--- config.mk ---
export PLATFORM = ihp-sg13g2
export DESIGN_NAME = verilog_structural
export DESIGN_NICKNAME = d
export VERILOG_FILES = /design/src/rtl/verilog_behavioral_dff.sv /design/src/rtl/verilog_structural.sv
export SDC_FILE = /design/constraint.sdc
export NUM_CORES = 1
export LEC_CHECK = 0
export BUFFER_PORTS_ARGS = -buffer_cell sg13g2_buf_2
export CORE_AREA = 20 20 83 86
export CTS_BUF_LIST = sg13g2_buf_8
export DETAILED_ROUTE_END_ITERATION = 12
export DIE_AREA = 0 0 103 106
export PLACE_DENSITY = 0.3
export SLEW_MARGIN = 5
export SYNTH_ARGS = -nofsm -noshare
export SYNTH_HDL_FRONTEND = slang
export SYNTH_SLANG_ARGS = --single-unit
--- constraint.sdc ---
create_clock -name clk -period 0.8 [get_ports clk]
set_input_delay 0.08 -clock clk [delete_from_list [all_inputs] [get_ports clk]]
set_output_delay 0.08 -clock clk [all_outputs]
set_load 0.01 [all_outputs]
--- src/rtl/verilog_behavioral_dff.sv ---
// Single-bit D flip-flop with asynchronous active-high reset to 0.
// Storage element for the gate-level twin of the FSM.
module dff_ar (
  input  logic clk,
  input  logic rst,
  input  logic d,
  output logic q
);

  always_ff @(posedge clk or posedge rst) begin
    if (rst) q <= 1'b0;
    else     q <= d;
  end

endmodule

--- src/rtl/verilog_structural.sv ---
// Gate-level twin of verilog_behavioral: sum-of-products next-state and output
// equations over y1y2 and X1X2, with two async-reset flops holding the state.
module verilog_structural (
  input  logic clk,
  input  logic rst,
  input  logic X1,
  input  logic X2,
  output logic Z1,
  output logic Z2
);

  wire y1, y2;
  wire ny1, ny2, nx1, nx2;
  wire t0, t1, t2, t3, t4, t5, t6, t7;
  wire x1_nx2, n_x1_nx2;
  wire d1, d2;
  wire z1_w, z2_w;

  not g_ny1 (ny1, y1);
  not g_ny2 (ny2, y2);
  not g_nx1 (nx1, X1);
  not g_nx2 (nx2, X2);

  // Y1+ terms; t1 is shared with Y2+ (the B --01--> C transition).
  and g_t0 (t0, ny1, ny2, X1, X2);
  and g_t1 (t1, y1, ny2, nx1, X2);
  and g_t2 (t2, y1, ny2, X1, X2);
  and g_x1nx2 (x1_nx2, X1, nx2);
  not g_nx1nx2 (n_x1_nx2, x1_nx2);
  and g_t3 (t3, y1, y2, n_x1_nx2);
  or  g_d1 (d1, t0, t1, t2, t3);

  and g_t4 (t4, y1, y2);
  and g_t5 (t5, ny1, y2, X1);
  or  g_d2 (d2, t1, t4, t5);

  and g_t6 (t6, y1, ny2);
  and g_t7 (t7, ny1, y2, X1, nx2);
  buf g_z1 (z1_w, y1);
  or  g_z2 (z2_w, t6, t7);

  assign Z1 = z1_w;
  assign Z2 = z2_w;

  dff_ar u_ff_y1 (.clk(clk), .rst(rst), .d(d1), .q(y1));
  dff_ar u_ff_y2 (.clk(clk), .rst(rst), .d(d2), .q(y2));

endmodule

==> out/metrics.csv, run 1 <==
metric,value,unit
status,"finished, final reports clean",
start_util,5.577,%
io_pins,6,
grt_max_degree,5,
postSynthAreaPerCell,16.19,um^2
crit_buf_inv,2,
synth_top_area_share,46.55,%
endpoint_kind,output pin,
dp_hpwl,432.7,um
criticalPathCategory,register to output pin,
track_usage,0.8284,%
ir_drop,0.7760,mV
cp_slowest_cell,dfrbpq_1,
synth_seq_area_share,46.55,%
setup_violations,0,
layout.nets,27,
cts.sink_count,2,
vias_per_cell,5.238,
period_minus_slack,0.7061,ns
synth_area_leader_cell,dfrbpq_1,
synth_cell_types,9,
fmaxAchievable,1.416,GHz
tightest_slew,0.09322,ns
cpPeakStageDelay,0.20,ns
die_height,106,um
grt-ovfl-total,0,
fanout_violations,0,
syn_nets,17,
fin_crit_sh,88.27,%
first_pass_iters,1,
max_cap_violations,0,
insertedDiodeCount,0,
clock_skew,0.00002777,ns
hp-class,input pin to register,
rsz0062_at_grt,false,
synthTopCellsByArea,"dfrbpq_1, a21o_1, nor4_2",
grt_first_pass_wirelength,741,um
ys_seq_elements,2,
grt_antenna_before_repair,0,
hold_viol,0,
synth_cells,13,
die_w,103,um
htree_levels,1,
use_metal2,2.989,%
clock_path_buffers,2,
gr-usage-metal4,0,%
grt_busiest_layer,Metal2,
yosys_warnings,1,
drive_above_1_share,52.38,%
slew_headroom,96.28,%
portBuffers,5,
place_inst,18,
postCtsSetupBuffers,0,
routed_wl,531,um
critical_path_peak_fanout,3,
place_congestion,0.4602,
crit_arrival,0.63,ns
area_growth,55.17,%
clkTransAtPathRegs,0.02,ns
tns,0,ns
power_leakage,215.1,nW
wire_per_inst,25.29,um
cts_tree,built,
num_rows,16,
post_cts_resized,0,
coreArea,3774,um^2
slew_violations,0,
drc_errors,0,
crit_path_cell_trace,inv_2 > nor4_2 > a21o_1 > buf_2,
initialDrtViolationCount,0,
p_per_area,1667,nW/um^2
numCtsBuffers,3,
fp.dieArea,10920,um^2
grt_util_metal3,0.6912,%
tap_cells,0,
synthesis.area,210.5,um^2
grt_pass1_vias,108,
holdBufCountCts,0,
insertion_delay,0.12,ns
fin_cells,21,
num_vias,110,
start_kind,register,
path_delay_family,flip-flops,
cts_root_buf,buf_8,
holdWs,0.1707,ns
ant_nets,0,
worst-endpoint-required,0.72,ns
sequential cells by signal, summed over array words and instances, names as in the netlist:
name / flops
u_ff_y1.q: 1
u_ff_y2.q: 1
synthesized netlist by cell type (all sizes together):
| cell type | instances |
|---|---|
| nor3 | 1 |
| dfrbpq | 2 |
| a21o | 2 |
| a21oi | 2 |
| inv | 4 |
| o21ai | 1 |
| nor4 | 1 |
cell usage in the layout (no fill, tap or decap):
| cell type | instances |
|---|---|
| a21o_1 | 2 |
| nor3_1 | 1 |
| dfrbpq_1 | 2 |
| a21oi_1 | 2 |
| inv_2 | 1 |
| inv_1 | 2 |
| o21ai_1 | 1 |
| buf_8 | 3 |
| inv_4 | 1 |
| nor4_2 | 1 |
| buf_2 | 5 |
cell families (layout without fill, tap and decap cells):
group / after synthesis / after routing / synth area share (%)
AOI/OAI and AO/OA: 5 / 5 / 25.00
buffers and inverters: 4 / 12 / 13.79
DFF: 2 / 2 / 46.55
and+or+nand+nor: 2 / 2 / 14.66
worst paths after layout:
| kind | from | endpoint | slack (ns) | cells after the start |
|---|---|---|---|---|
| setup / recovery | u_ff_y2.q | Z2 | 0.09 | 4 |
| hold / removal | X1 | u_ff_y2.q | 0.17 | 3 |
| setup reg to reg | u_ff_y1.q | u_ff_y1.q | 0.21 | 3 |
| hold reg to reg | u_ff_y2.q | u_ff_y2.q | 0.32 | 2 |
| max in group asynchronous | rst | u_ff_y2.q | 0.59 | 2 |
| min in group asynchronous | rst | u_ff_y1.q | 0.19 | 2 |
through the flow:
stage,power [mW],util [%],worst slack [ns],instance area (um^2)
3_5_place_dp,0.2131,6.779,0.2092,255.8
2_1_floorplan,0.1876,-,0.2340,210.5
3_3_place_gp,0.2128,6.779,0.2165,255.8
6_report,0.5446,8.654,0.09387,326.6
5_1_grt,0.5614,8.654,0.05648,326.6
4_1_cts,0.5509,8.654,0.08542,326.6
report_power, final:
part           internal (mW)  switching, mW
Combinational         0.0232         0.0262
Sequential             0.153        0.00888
Clock                  0.274         0.0595
Total                  0.450         0.0946
routing by layer:
layer	wire, um	share of wire (%)
Metal5	0	0
Metal2	351	66
Metal3	173	33
Metal4	6	1.1
worst min-delay path, cell delays in order:
cell     delay (ns)
buf_2          0.07
inv_4          0.04
a21oi_1        0.06
layout make-up:
class                      instances  area (um^2)
clock buffer                       3        70.76
timing repair buffer               5        45.36
multi-input combinational          7        83.46
sequential                         2        97.98
fill                             295         3447
inverter                           4        29.03
Note: power is estimated with default switching activity, not from simulation.
==> inputs of run 2 (changes only) <==
- GPL_TIMING_DRIVEN: unset -> 0
- SYNTH_HIERARCHICAL: unset -> 1
==> run 2 against run 1 <==
  * Critical path depth did not move
  * Global-route usage barely moved
  * Via count up 2.7%
  * Non-clock buffer count did not move
==> out/metrics.csv, run 2 <==
metric,value,unit,change
place_congestion,0.4707,,+2.3%
io_pins,6,,unchanged
fanout_violations,0,,unchanged
hp-class,input pin to async pin,,
tightest_slew,0.09206,ns,-0.001168 ns
num_rows,16,,unchanged
fin_cells,22,,+4.8%
hold_viol,0,,unchanged
drc_errors,0,,unchanged
start_kind,register,,
grt_antenna_before_repair,0,,unchanged
synth_most_common_cell,inv_2,,
insertion_delay,0.11,ns,about the same
stdcell_area,333.9,um^2,+2.2%
die_height,106,um,unchanged
slew_violations,0,,unchanged
synth_area_leader_cell,dfrbpq_1,,
power_leakage,216.8,nW,+0.79%
synthFlopType,dfrbpq_1,,
grt-ovfl-total,0,,unchanged
criticalPathCategory,register to output pin,,
syn_nets,18,,+1
synthTopCellsByArea,"dfrbpq_1, inv_2, a21o_1",,
vias_per_cell,5.136,,-1.9%
routed_wl,490,um,-7.7%
slew_headroom,96.33,%,about the same
period_minus_slack,0.7270,ns,+0.02083 ns
dp_hpwl,408.5,um,-5.6%
max_cap_violations,0,,unchanged
tap_cells,0,,unchanged
tns,0,ns,unchanged
area_growth,54.62,%,
grt_pass1_vias,110,,+1.9%
synth_top_cells_by_count,"inv_2, a21o_1, a21oi_1, dfrbpq_1",,
cts_tree,built,,
layout.nets,28,,+3.7%
final_cell_mix,"buf_2, inv_2, buf_8",,
grt_first_pass_wirelength,770,um,+3.9%
fp.dieArea,10920,um^2,unchanged
critical_path_peak_fanout,3,,unchanged
synthesis.area,215.9,um^2,+2.6%
fin_crit_sh,90.87,%,+2.6 points
place_inst,19,,+1
wire_per_inst,22.27,um,-12%
first_pass_iters,1,,unchanged
final_common_cell,buf_2,,
clock_path_buffers,2,,unchanged
insertedDiodeCount,0,,unchanged
coreArea,3774,um^2,unchanged
status,"finished, final reports clean",,
ir_drop,3.649,mV,+370%
setup_violations,0,,unchanged
htree_levels,1,,unchanged
synth_cell_types,8,,-1
endpoint_kind,output pin,,
portBuffers,5,,unchanged
start_util,5.721,%,+0.14 points
cts.sink_count,2,,unchanged
rsz0062_at_grt,false,,
fmaxAchievable,1.376,GHz,-2.9%
crit_arrival,0.65,ns,+0.02 ns
track_usage,0.8188,%,-0.0096 points
num_vias,113,,+2.7%
grt_max_degree,5,,unchanged
crit_start,u_ff_y2/q,,
ant_nets,0,,unchanged
placed_cell_area,261.3,um^2,+2.1%
synth_cells,14,,+1
synth_top_area_share,45.38,%,-1.2 points
synth_seq_area_share,45.38,%,-1.2 points
yosys_warnings,5,,+4
clock_skew,0.0001148,ns,+0.00008706 ns
cts_root_buf,buf_8,,
initialDrtViolationCount,0,,unchanged
reg_top3,"u_ff_y1/q x1, u_ff_y2/q x1",,
clkTransAtPathRegs,0.02,ns,about the same
postSynthAreaPerCell,15.42,um^2,-4.7%
r2r_start,u_ff_y1/q,,
die_w,103,um,unchanged
worst-endpoint-required,0.72,ns,about the same
numCtsBuffers,3,,unchanged
drive_above_1_share,63.64,%,+11 points
postCtsSetupBuffers,0,,unchanged
ys_seq_elements,2,,unchanged
p_per_area,1618,nW/um^2,-3.0%
[run 2: changes by cell type after synthesis, sizes merged]
cell / change
inv: +1
[run 2: routing by layer]
| layer | wire length, um | global-route usage (%) | part of all wire (%) |
|---|---|---|---|
| Metal2 | 268 | 2.299 | 55 |
| Metal3 | 222 | 1.152 | 45 |
| Metal4 | 0 | 0 | 0 |
| Metal5 | 0 | 0 | 0 |
[run 2: timing repair]
item                       CTS  global route
hold buffers                 0             0
gates resized for setup      0             1
setup endpoints to repair    0             1
[run 2: logic make-up (layout without fill, tap and decap cells)]
group	count (synthesis)	count (layout)	share of synthesized area, %
buffers and inverters	5	13	15.97
AND/OR/NAND/NOR	2	2	14.29
AO/OA/AOI/OAI	5	5	24.37
flip-flops	2	2	45.38
[run 2: power by group]
part / switching (mW) / total, mW / internal, mW
Combinational: 0.0259 / 0.0496 / 0.0237
Sequential: 0.00836 / 0.163 / 0.155
Clock: 0.0535 / 0.327 / 0.273
[run 2: critical path, stage by stage (launching register included)]
cell and delay (ns):
dfrbpq_2 0.19, inv_2 0.04, nor4_2 0.12, a21o_1 0.10
buf_2 0.08
[run 2: stage by stage]
stage          total power [mW]  setup WS, ns  hold slack (ns)  util [%]
3_3_place_gp             0.2136        0.1685           0.2797     6.923
2_1_floorplan            0.1880        0.2497           0.1974         -
6_report                 0.5400       0.07303           0.1639     8.846
4_1_cts                  0.5464       0.03844           0.1636     8.798
3_5_place_dp             0.2129        0.1702           0.2831     6.923
5_1_grt                  0.5683       0.01736           0.1628     8.846
[run 2: path summary, 6_finish.rpt]
kind | slack, ns | cells past startpoint | to
hold reg to reg | 0.30 | 2 | u_ff_y2/q
max in group asynchronous | 0.62 | 2 | u_ff_y1/q
hold / removal | 0.16 | 2 | u_ff_y2/q
setup / recovery | 0.07 | 4 | Z2
setup reg to reg | 0.23 | 3 | u_ff_y1/q
min in group clk | 0.17 | 3 | u_ff_y2/q
[run 2: cell type report]
cell class	instances	area, um^2
sequential	2	99.79
fill	290	3440
clock buffer	3	70.76
timing repair buffer	5	45.36
inverter	5	34.47
multi-input combinational	7	83.46
